===== src/rtl/fetch_queue.sv =====
// Fetch front end: owns the fetch PC, drives a 1-cycle ROM and queues {instr, pc} pairs for decode.
// Latency: a request reaches the head two edges after it is issued. Backpressure: requests stop when queued plus in-flight entries reach DEPTH.
// The optional statistics counters are enabled by defining FETCH_STATS_EN.
module fetch_queue #(
  parameter int PC_W    = 16,
  parameter int INSTR_W = 9,
  parameter int DEPTH   = 4
) (
  input  logic               CLK,
  input  logic               Init,
  output logic [PC_W-1:0]    imem_addr,
  output logic               imem_req,
  input  logic [INSTR_W-1:0] imem_rdata,
  output logic [INSTR_W-1:0] instr,
  output logic [PC_W-1:0]    instr_pc,
  output logic               instr_valid,
  input  logic               instr_ready,
  input  logic               branch,
  input  logic [PC_W-1:0]    target,
  input  logic               halt,
  output logic               haltProgram
`ifdef FETCH_STATS_EN
  ,
  output logic [15:0]        fetch_cnt,
  output logic [15:0]        flush_cnt
`endif
);

  localparam int PTR_W = $clog2(DEPTH);
  localparam int CNT_W = $clog2(DEPTH) + 1;

  localparam logic [0:0] RUN    = 1'b0;
  localparam logic [0:0] HALTED = 1'b1;

  logic [0:0]         state;
  logic [PC_W-1:0]    fetch_pc;
  logic [PC_W-1:0]    tag;
  logic               inflight;
  logic               kill;
  logic [CNT_W-1:0]   count;
  logic [PTR_W-1:0]   rd_ptr;
  logic [PTR_W-1:0]   wr_ptr;
  logic [INSTR_W-1:0] mem_instr [DEPTH];
  logic [PC_W-1:0]    mem_pc    [DEPTH];
  logic [INSTR_W-1:0] last_instr;
  logic [PC_W-1:0]    last_pc;
  logic [CNT_W:0]     credit_used;
  logic               running;
  logic               do_halt;
  logic               do_branch;
  logic               flush;
  logic               push;
  logic               pop;

  assign running     = (state == RUN);
  assign credit_used = {1'b0, count} + (CNT_W+1)'(inflight);
  // Init gates the request so the ROM sees nothing while reset is held.
  assign imem_req    = running && !Init && (credit_used < (CNT_W+1)'(DEPTH));
  assign imem_addr   = fetch_pc;
  assign instr_valid = (count != '0) && running;
  assign haltProgram = (state == HALTED);

  assign do_halt   = halt && instr_valid;
  assign do_branch = branch && running && !do_halt;
  assign flush     = do_halt || do_branch;
  // The response arriving on a flush edge belongs to the old stream and is dropped.
  assign push      = inflight && !kill && !flush;
  assign pop       = instr_valid && instr_ready && !branch && !halt;

  assign instr    = (count != '0) ? mem_instr[rd_ptr] : last_instr;
  assign instr_pc = (count != '0) ? mem_pc[rd_ptr]    : last_pc;

  always_ff @(posedge CLK) begin
    if (push) begin
      mem_instr[wr_ptr] <= imem_rdata;
      mem_pc[wr_ptr]    <= tag;
    end
  end

  always_ff @(posedge CLK or posedge Init) begin
    if (Init) begin
      state      <= RUN;
      fetch_pc   <= '0;
      tag        <= '0;
      inflight   <= 1'b0;
      kill       <= 1'b0;
      count      <= '0;
      rd_ptr     <= '0;
      wr_ptr     <= '0;
      last_instr <= '0;
      last_pc    <= '0;
    end else begin
      inflight <= imem_req;
      kill     <= flush && (inflight || imem_req);
      if (imem_req) begin
        tag <= fetch_pc;
      end

      if (do_branch) begin
        fetch_pc <= target;
      end else if (imem_req) begin
        fetch_pc <= fetch_pc + PC_W'(1);
      end

      if (do_halt) begin
        state <= HALTED;
      end

      // Head is latched every cycle so instr/instr_pc hold once the queue drains.
      if (count != '0) begin
        last_instr <= mem_instr[rd_ptr];
        last_pc    <= mem_pc[rd_ptr];
      end

      if (flush) begin
        count  <= '0;
        rd_ptr <= '0;
        wr_ptr <= '0;
      end else begin
        if (push) begin
          wr_ptr <= wr_ptr + PTR_W'(1);
        end
        if (pop) begin
          rd_ptr <= rd_ptr + PTR_W'(1);
        end
        case ({push, pop})
          2'b10:   count <= count + CNT_W'(1);
          2'b01:   count <= count - CNT_W'(1);
          default: count <= count;
        endcase
      end
    end
  end

`ifdef FETCH_STATS_EN
  logic [CNT_W:0] flush_add;
  logic [16:0]    flush_sum;

  // Discards: everything queued plus the response landing on the flush edge, and later killed responses.
  assign flush_add = (flush ? ({1'b0, count} + (CNT_W+1)'(inflight && !kill)) : '0)
                   + (CNT_W+1)'(inflight && kill);
  assign flush_sum = {1'b0, flush_cnt} + 17'(flush_add);

  always_ff @(posedge CLK or posedge Init) begin
    if (Init) begin
      fetch_cnt <= '0;
      flush_cnt <= '0;
    end else if (running) begin
      if (push && (fetch_cnt != 16'hFFFF)) begin
        fetch_cnt <= fetch_cnt + 16'd1;
      end
      flush_cnt <= flush_sum[16] ? 16'hFFFF : flush_sum[15:0];
    end
  end
`endif

endmodule


===== config.mk =====
export PLATFORM = asap7
export DESIGN_NAME = fetch_queue
export DESIGN_NICKNAME = d
export VERILOG_FILES = /design/src/rtl/fetch_queue.sv
export SDC_FILE = /design/constraint.sdc
export NUM_CORES = 1
export LEC_CHECK = 0
export BUFFER_PORTS_ARGS = -buffer_cell BUFx4_ASAP7_75t_R
export CAP_MARGIN = 5
export CORE_ASPECT_RATIO = 0.8
export CORE_MARGIN = 1
export CORE_UTILIZATION = 55
export CORNER = TC
export DETAILED_ROUTE_END_ITERATION = 10
export GPL_TIMING_DRIVEN = 0
export PLACE_DENSITY = 0.82
export SYNTH_ARGS = -nofsm -noshare
export SYNTH_HDL_FRONTEND = slang
export SYNTH_SLANG_ARGS = --single-unit

===== constraint.sdc =====
# times in ps, capacitances in fF
create_clock -name CLK -period 510 [get_ports CLK]
set_input_delay 76.5 -clock CLK [delete_from_list [all_inputs] [get_ports CLK]]
set_output_delay 76.5 -clock CLK [all_outputs]
set_load 2 [all_outputs]

==> flow_metrics.py, run 1 <==
metrics = {
    "timing": {
        "slew_viol_final": 0,
        "period_needed_ps": 468.0,
        "rsz0062_at_grt": "no",
        "setup-violations-final": 0,
        "fmaxAchievable_mhz": 2137,
        "slew_headroom_pct": 74.15,
        "clock_skew_ps": 9.957,
        "hold_viol_final": 0,
        "finalSetupTns_ps": 0,
        "worstMarginPinSlew_ps": 82.73,
        "min_period_over_period_pct": 91.77,
    },
    "die": {
        "die_h_microns": 14.78,
        "core_area_sq_um": 202.2,
        "io_pins": 74,
        "start_util_pct": 55.54,
        "die_area_sq_um": 265.6,
        "die_w_microns": 17.97,
        "num_rows": 47,
    },
    "pwr": {
        "leakage_nw": 113.9,
        "p_per_area_nw_per_um2": 13740,
        "irDropWorstVdd_v": 0.006367,
    },
    "final_layout": {
        "drive_above_1_share_pct": 36.49,
        "multi_input_area_sq_um": 50.17,
        "post-route-util_pct": 65.03,
        "synthToLayoutAreaGrowth_pct": 17.09,
        "register_area_sq_um": 54.56,
        "fill_cells": 1036,
        "nets": 990,
        "antenna_cells": 0,
        "fin_cells": 1067,
    },
    "grt": {
        "track_usage_pct": 10.07,
        "grt_start_max_net_pins": 29,
        "overflow": 0,
        "grt_pass1_wl_microns": 3388,
        "grt_pass1_vias": 6797,
    },
    "setup_path": {
        "timing.rr.end": "mem_instr[0][6]",
        "startpoint_type": "flop",
        "r2r-start": "count[1]",
        "required_ps": 434,
        "reg2regPathDepth": 7,
        "r2r_setup_slack_ps": 179,
        "arrival_ps": 392,
        "worstSetupPathType": "reg -> out",
        "worstSetupEndpointType": "primary output",
        "critPathMaxFanout": 10,
    },
    "worst_hold_path": {
        "hold_path.class": "in -> async",
    },
    "cts": {
        "clk_pin_slew_ps": 17,
        "cts_hold_buf": 0,
        "tritoncts": "built",
        "postCtsSetupRepairBufs": 0,
        "clock_path_buffers": 2,
        "clock_latency_ps": 89,
        "numCtsBuffers": 17,
        "cts-htree-levels": 4,
        "cts_num_sinks": 167,
        "cts_root_buffer": "BUFx4",
        "ctsResizeCount": 0,
    },
    "yosys": {
        "synth-async-reset-ratio_pct": 40.12,
        "synth_top_area_share_pct": 25.97,
        "yosysSeqAreaShare_pct": 48.59,
        "synth.most_common_cell": "AND2x2",
        "syn_avg_cell_area_sq_um": 0.1404,
        "synthTopCellsByCount": "AND2x2 (116), DFFHQNx1 (100), AOI21x1 (93)",
        "synth-seq-cells": 167,
        "synth.distinct_cells": 27,
        "synth_top_cell_by_area": "DFFHQNx1",
        "postSynthCellCount": 800,
        "synth_area_leaders": "DFFHQNx1 (26%), DFFASRHQNx1 (23%), AOI21x1 (9.7%), AND2x2 (9.0%), AO21x1 (6.7%)",
        "yosys_warnings": 1,
        "ys_dominant_reg_cell": "DFFHQNx1",
        "synthesis.area_sq_um": 112.3,
    },
    "placed_design": {
        "place.gp.congestion": 0.5696,
        "io_buffers": 73,
        "dpl.cell_count": 1035,
        "dpl.hpwl_microns": 1595,
    },
    "route": {
        "drt-total-wl_microns": 2120,
        "drt_iter0_markers": 113,
        "vias_per_cell": 6.863,
        "drtAntennaViolNets": 0,
        "remaining_drc_errors": 0,
        "wl_m3_microns": 949,
        "dr.pass1.iters": 3,
        "routed-wl-m4_microns": 232,
        "vias": 7323,
        "wl_per_cell_microns": 1.987,
        "wl_m2_microns": 896,
    },
    "job": {
        "drv_cap": 0,
    },
    "outcome": {
        "outcome": "finished clean",
    },
}
==> worst max-delay path by stage <==
stage               cells after the start            to  startpoint
floorplan                               7  instr_pc[10]   rd_ptr[0]
global placement                        8  instr_pc[10]   rd_ptr[0]
detailed placement                      8  instr_pc[10]   rd_ptr[0]
CTS                                     8  instr_pc[10]   rd_ptr[0]
global route                            8  instr_pc[14]   rd_ptr[0]
finish                                  8  instr_pc[14]   rd_ptr[0]
==> area by class of cell <==
type	count	area share (%)
clock buffer	25	3.715
tie	67	2.229
inverter	78	2.606
tap	94	2.085
sequential	167	41.50
buffer	52	3.116
multi-input combinational	502	38.16
clock inverter	7	0.4769
timing repair buffer	75	6.111
==> worst max-delay path, cell delays in order (launching register included) <==
cell and delay, ps:
DFFASRHQNx1 56, BUFx2 28, BUFx2 44, BUFx2 46, OA211x2 35, INVx1 9, OA211x2 38, AOI21x1 17
BUFx4 29
==> flip-flops by register name, indices dropped and copies added, names as in the netlist <==
| register | count |
|---|---|
| last_pc | 16 |
| wr_ptr | 2 |
| inflight | 1 |
| tag | 16 |
| mem_pc | 64 |
| mem_instr | 36 |
| rd_ptr | 2 |
| last_instr | 9 |
| count | 3 |
| haltProgram | 1 |
| imem_addr | 16 |
| kill | 1 |
==> through the flow <==
step                hold slack, ps  setup slack [ps]  power [W]  instance area [sq um]
floorplan                    50.06             188.6   0.001265                  115.2
global route                 9.314             30.08   0.001864                  131.5
CTS                          15.37             46.22   0.001813                  131.5
detailed placement           51.58             138.6   0.001467                  126.0
finish                       13.85             41.97   0.001807                  131.5
global placement             51.26             143.2   0.001458                  125.4
==> cell usage in the layout (no fill, tap or decap), types with 3 or more instances in the layout <==
| cell | n |
|---|---|
| OA21x2 | 18 |
| AND4x1 | 3 |
| AND3x1 | 7 |
| TIEHIx1 | 67 |
| NOR2x1 | 31 |
| OR3x1 | 10 |
| AND2x2 | 116 |
| AO21x1 | 86 |
| INVx5 | 3 |
| OR4x1 | 12 |
| BUFx4 | 74 |
| OA211x2 | 50 |
| BUFx3 | 6 |
| XNOR2x1 | 4 |
| DFFASRHQNx1 | 67 |
| OR5x1 | 4 |
| INVx1 | 77 |
| XNOR2x2 | 10 |
| OAI21x1 | 4 |
| NAND2x1 | 49 |
| AOI21x1 | 93 |
| DFFHQNx1 | 100 |
| BUFx6f | 3 |
| BUFx2 | 45 |
| BUFx10 | 20 |
==> cell families (layout without fill, tap and decap cells) <==
family          Yosys count  count (layout)  share of synthesized area [%]
simple gates            234             234                          18.66
other cells               1              67                        0.03896
flops                   167             167                          48.59
buf+inv                 130             237                          6.687
compound gates          254             254                          23.97
xor+xnor                 14              14                          2.052
==> per-layer routing <==
metal	global-route usage [%]	vias to the layer above	share of wire, %
M7	0	-	0
M2	26.16	3960	42
M6	0	0	0
M4	2.824	43	11
M3	18.22	426	45
M1	-	2894	-
M5	2.382	0	1.9
==> power breakdown <==
| part | internal [W] | total (W) | switching (W) |
|---|---|---|---|
| Clock | 0.000203 | 0.000352 | 0.000149 |
| Sequential | 0.000617 | 0.000737 | 0.000120 |
| Combinational | 0.000393 | 0.000718 | 0.000324 |
Note: power is estimated with default switching activity, not from simulation.
==> inputs of run 2 (changes only) <==
- CORE_ASPECT_RATIO: 0.8 -> 2
- RECOVER_POWER: unset -> 25
==> flow_metrics.py, run 2 (synthesis results as in run 1) <==
metrics = {
    "outcome": {
        "outcome": "finished clean",
    },
    "setup_path": {
        "required_ps": 434,
        "arrival_ps": 384,
        "max_stage_delay_ps": 54,
        "worstSetupPathType": "reg -> out",
        "critical_path.slowest_cell": "DFFASRHQNx1",
        "critPathBufInv": 5,
        "critPathTopFamily": "buffers and inverters",
        "worstPathCellList": "BUFx2 > BUFx2 > BUFx2 > OA211x2 > INVx1 > OA211x2 > AOI21x1 > BUFx4",
        "timing.rr.end": "mem_pc[0][13]",
        "cpMostUsedCell": "BUFx2",
        "reg2regPathDepth": 7,
        "critPathMaxFanout": 10,
        "startpoint_type": "flop",
        "cp.depth": 8,
        "worstSetupEndpointType": "primary output",
        "r2r_setup_slack_ps": 166,
        "r2r-start": "count[1]",
    },
    "route": {
        "drt-total-wl_microns": 2228,
        "vias": 7281,
        "dr.pass1.iters": 4,
        "remaining_drc_errors": 0,
        "wl_per_cell_microns": 1.988,
        "vias_per_cell": 6.495,
        "drt_iter0_markers": 122,
        "drtAntennaViolNets": 0,
    },
    "cts": {
        "clock_path_buffers": 2,
        "ctsResizeCount": 0,
        "cts_root_buffer": "BUFx4",
        "clk_pin_slew_ps": 16,
        "tritoncts": "built",
        "clock_latency_ps": 88,
        "cts_num_sinks": 167,
        "numCtsBuffers": 17,
        "cts-htree-levels": 4,
        "cts_hold_buf": 0,
        "postCtsSetupRepairBufs": 0,
    },
    "die": {
        "die_h_microns": 22.21,
        "start_util_pct": 55.95,
        "num_rows": 74,
        "die_w_microns": 12.10,
        "core_area_sq_um": 200.7,
        "die_area_sq_um": 268.8,
        "io_pins": 74,
    },
    "final_layout": {
        "top_regs": "mem_pc: 64 flops, mem_instr: 36 flops",
        "fin_cells": 1121,
        "multi_input_area_sq_um": 50.17,
        "synthToLayoutAreaGrowth_pct": 18.98,
        "nets": 990,
        "largest_reg_flops": 64,
        "layout_common_cells": "AND2x2 (116), DFFHQNx1 (100), AOI21x1 (93), AO21x1 (86), INVx1 (78)",
        "largest_register": "mem_pc",
        "register_area_sq_um": 54.56,
        "antenna_cells": 0,
        "drive_above_1_share_pct": 36.38,
        "final_common_cell": "AND2x2",
        "fill_cells": 1007,
    },
    "timing": {
        "fmaxAchievable_mhz": 2173,
        "slew_viol_final": 0,
        "rsz0062_at_grt": "no",
        "worstMarginPinSlew_ps": 168.4,
        "period_needed_ps": 460.3,
        "min_period_over_period_pct": 90.25,
        "clock_skew_ps": 6.447,
        "setup-violations-final": 0,
        "hold_viol_final": 0,
        "finalSetupTns_ps": 0,
        "slew_headroom_pct": 47.38,
    },
    "job": {
        "drv_cap": 0,
    },
    "pwr": {
        "leakage_nw": 114.8,
        "p_per_area_nw_per_um2": 13910,
        "power_w": 0.001859,
        "irDropWorstVdd_v": 0.005928,
    },
    "worst_hold_path": {
        "hold_depth": 2,
        "min_from": "target[3]",
        "hold_path.class": "in -> reg",
        "min_to": "imem_addr[3]",
    },
    "grt": {
        "grt_start_max_net_pins": 32,
        "track_usage_pct": 10.55,
        "grt_pass1_wl_microns": 3567,
        "grt_pass1_vias": 7128,
        "overflow": 0,
    },
    "placed_design": {
        "io_buffers": 73,
        "dpl.cell_count": 1089,
        "dpl.hpwl_microns": 1713,
        "place.gp.congestion": 0.5620,
    },
}
==> run 2: layout make-up <==
type	count	share of cell area [%]
sequential	167	40.84
clock buffer	27	4.562
inverter	78	2.554
tie	67	2.194
tap	148	3.230
multi-input combinational	502	37.55
clock inverter	5	0.3274
buffer	52	3.056
timing repair buffer	75	5.686
==> run 2: stage by stage <==
step                utilization [%]  setup slack, ps  hold slack (ps)  area [sq um]
global route                  66.57            32.89            10.57         133.6
CTS                           66.80            50.48            14.23         134.1
global placement              63.25            143.1            51.29         126.9
finish                        66.57            49.71            16.89         133.6
floorplan                         -            188.6            50.06         115.2
detailed placement            63.55            141.1            51.79         127.5
==> run 2: where the power goes <==
group / switching [W] / internal, W
logic: 0.000325 / 0.000392
clock network: 0.000150 / 0.000257
registers: 0.000118 / 0.000617
total: 0.000593 / 0.00127
==> run 2: per-layer routing <==
layer / routed length [microns] / track usage [%]
M2: 721 / 18.96
M3: 1312 / 25.82
M4: 152 / 3.336
M5: 42 / 2.455
M6: 0 / 0
M7: 0 / 0
==> run 2: worst max path at each step <==
stage	startpoint	end	slack (ps)
6_report	rd_ptr[0]	instr_pc[5]	50
5_1_grt	rd_ptr[0]	instr_pc[8]	33
4_1_cts	rd_ptr[0]	instr_pc[8]	50
3_5_place_dp	rd_ptr[0]	instr_pc[8]	141
3_3_place_gp	rd_ptr[0]	instr_pc[8]	143
2_1_floorplan	rd_ptr[0]	instr_pc[10]	189
==> inputs of run 3 (changes only) <==
- CELL_PAD_IN_SITES_DETAIL_PLACEMENT: unset -> 1
- CELL_PAD_IN_SITES_GLOBAL_PLACEMENT: unset -> 2
- CORE_UTILIZATION: 55 -> 44
- PLACE_DENSITY: 0.82 -> 0.93
==> flow_metrics.py, run 3 (synthesis results as in run 1) <==
metrics = {
    "cts": {
        "postCtsSetupRepairBufs": 0,
        "tritoncts": "built",
        "cts_num_sinks": 167,
        "ctsResizeCount": 0,
        "cts-htree-levels": 4,
        "clk_pin_slew_ps": 15,
        "numCtsBuffers": 17,
        "cts_hold_buf": 0,
        "clock_latency_ps": 82,
        "clock_path_buffers": 2,
        "cts_root_buffer": "BUFx8",
    },
    "setup_path": {
        "worstSetupPathType": "reg -> out",
        "startpoint_type": "flop",
        "critPathMaxFanout": 10,
        "worstPathCellList": "BUFx2 > BUFx2 > BUFx2 > OA211x2 > INVx1 > OA211x2 > AOI21x1 > BUFx4",
        "max_stage_delay_ps": 53,
        "reg2regPathDepth": 7,
        "required_ps": 434,
        "worstSetupEndpointType": "primary output",
        "critical_path.slowest_cell": "DFFASRHQNx1",
        "arrival_ps": 379,
        "cpMostUsedCell": "BUFx2",
    },
    "route": {
        "drt-total-wl_microns": 2444,
        "wl_m2_microns": 827,
        "wl_per_cell_microns": 2.146,
        "dr.pass1.iters": 4,
        "drtAntennaViolNets": 0,
        "remaining_drc_errors": 0,
        "routed-wl-m4_microns": 128,
        "drt_iter0_markers": 126,
        "vias_per_cell": 6.326,
        "wl_m3_microns": 1441,
        "vias": 7205,
    },
    "timing": {
        "worstMarginPinSlew_ps": 169.4,
        "hold_viol_final": 0,
        "setup-violations-final": 0,
        "clock_skew_ps": 9.080,
        "slew_headroom_pct": 47.06,
        "fmaxAchievable_mhz": 2196,
        "min_period_over_period_pct": 89.30,
        "slew_viol_final": 0,
        "period_needed_ps": 455.4,
        "rsz0062_at_grt": "no",
        "finalSetupTns_ps": 0,
        "worst_slack_ps": 54.58,
    },
    "die": {
        "num_rows": 83,
        "die_h_microns": 24.59,
        "core_area_sq_um": 251.7,
        "start_util_pct": 44.61,
        "die_w_microns": 13.30,
        "die_area_sq_um": 326.9,
        "io_pins": 74,
    },
    "worst_hold_path": {
        "hold_depth": 2,
        "hold_path.class": "in -> reg",
    },
    "grt": {
        "grt_pass1_vias": 7330,
        "overflow": 0,
        "grt_pass1_wl_microns": 3874,
        "track_usage_pct": 9.479,
        "grt_start_max_net_pins": 30,
    },
    "placed_design": {
        "io_buffers": 73,
        "dpl.cell_count": 1107,
        "dpl.hpwl_microns": 1892,
        "place.gp.congestion": 0.5466,
        "preCtsSetupSlack_ps": 138.0,
        "dpl-instance-area_sq_um": 128.1,
    },
    "final_layout": {
        "antenna_cells": 0,
        "fin_cells": 1139,
        "fill_cells": 1719,
        "synthToLayoutAreaGrowth_pct": 20.20,
        "largest_reg_flops": 64,
        "layout_common_cells": "AND2x2 (116), DFFHQNx1 (100), AOI21x1 (93), AO21x1 (86), INVx1 (78)",
        "multi_input_area_sq_um": 50.17,
        "drive_above_1_share_pct": 36.38,
        "final_area_sq_um": 135.0,
        "top_regs": "mem_pc: 64 flops, mem_instr: 36 flops",
        "nets": 990,
        "largest_register": "mem_pc",
        "register_area_sq_um": 54.56,
        "final_common_cell": "AND2x2",
    },
    "outcome": {
        "outcome": "finished clean",
    },
    "pwr": {
        "irDropWorstVdd_v": 0.008415,
        "p_per_area_nw_per_um2": 14140,
        "leakage_nw": 116.2,
    },
    "job": {
        "drv_cap": 0,
    },
}
[run 3: area by class of cell]
class | count | share of cell area [%]
Timing Repair Buffer | 75 | 5.628
Sequential cell | 167 | 40.42
Clock inverter | 8 | 0.5185
Inverter | 78 | 2.528
Clock buffer | 24 | 4.948
Multi-Input combinational cell | 502 | 37.17
Tie cell | 67 | 2.171
Buffer | 52 | 3.025
Tap cell | 166 | 3.586
[run 3: power breakdown]
group          internal [W]  switching (W)  leakage (nW)
Combinational      0.000392       0.000328          70.8
Sequential         0.000619       0.000118          34.3
Clock              0.000282       0.000169          11.2
[run 3: layer usage]
metal	share of wire, %	global-route usage (%)	vias up
M7	0	0	-
M6	0	0	0
M5	1.9	2.314	0
M4	5.2	2.793	34
M3	59	22.82	215
M2	34	17.57	4063
M1	-	-	2893
[run 3: worst paths after layout]
kind	start	endpoint	slack (ps)
max	rd_ptr[0]	instr_pc[4]	55
min	target[10]	imem_addr[10]	24
max reg2reg	count[1]	mem_pc[0][14]	165
min reg2reg	mem_pc[3][10]	mem_pc[3][10]	52
max in group asynchronous	Init	last_pc[10]	245
min in group asynchronous	Init	wr_ptr[1]	47
[run 3: worst max-delay path: cells and delay by family, from the launching register on]
family | cells | cell delay [ps]
AO/OA/AOI/OAI | 3 | 89
buffers and inverters | 5 | 154
flip-flops | 1 | 53
[run 3: stage by stage]
step	utilization (%)	hold WS [ps]	total power [W]
floorplan	-	50.06	0.001265
global placement	50.64	51.20	0.001463
detailed placement	50.90	51.84	0.001475
CTS	53.83	21.44	0.001926
global route	53.62	19.89	0.001976
finish	53.62	23.84	0.001908
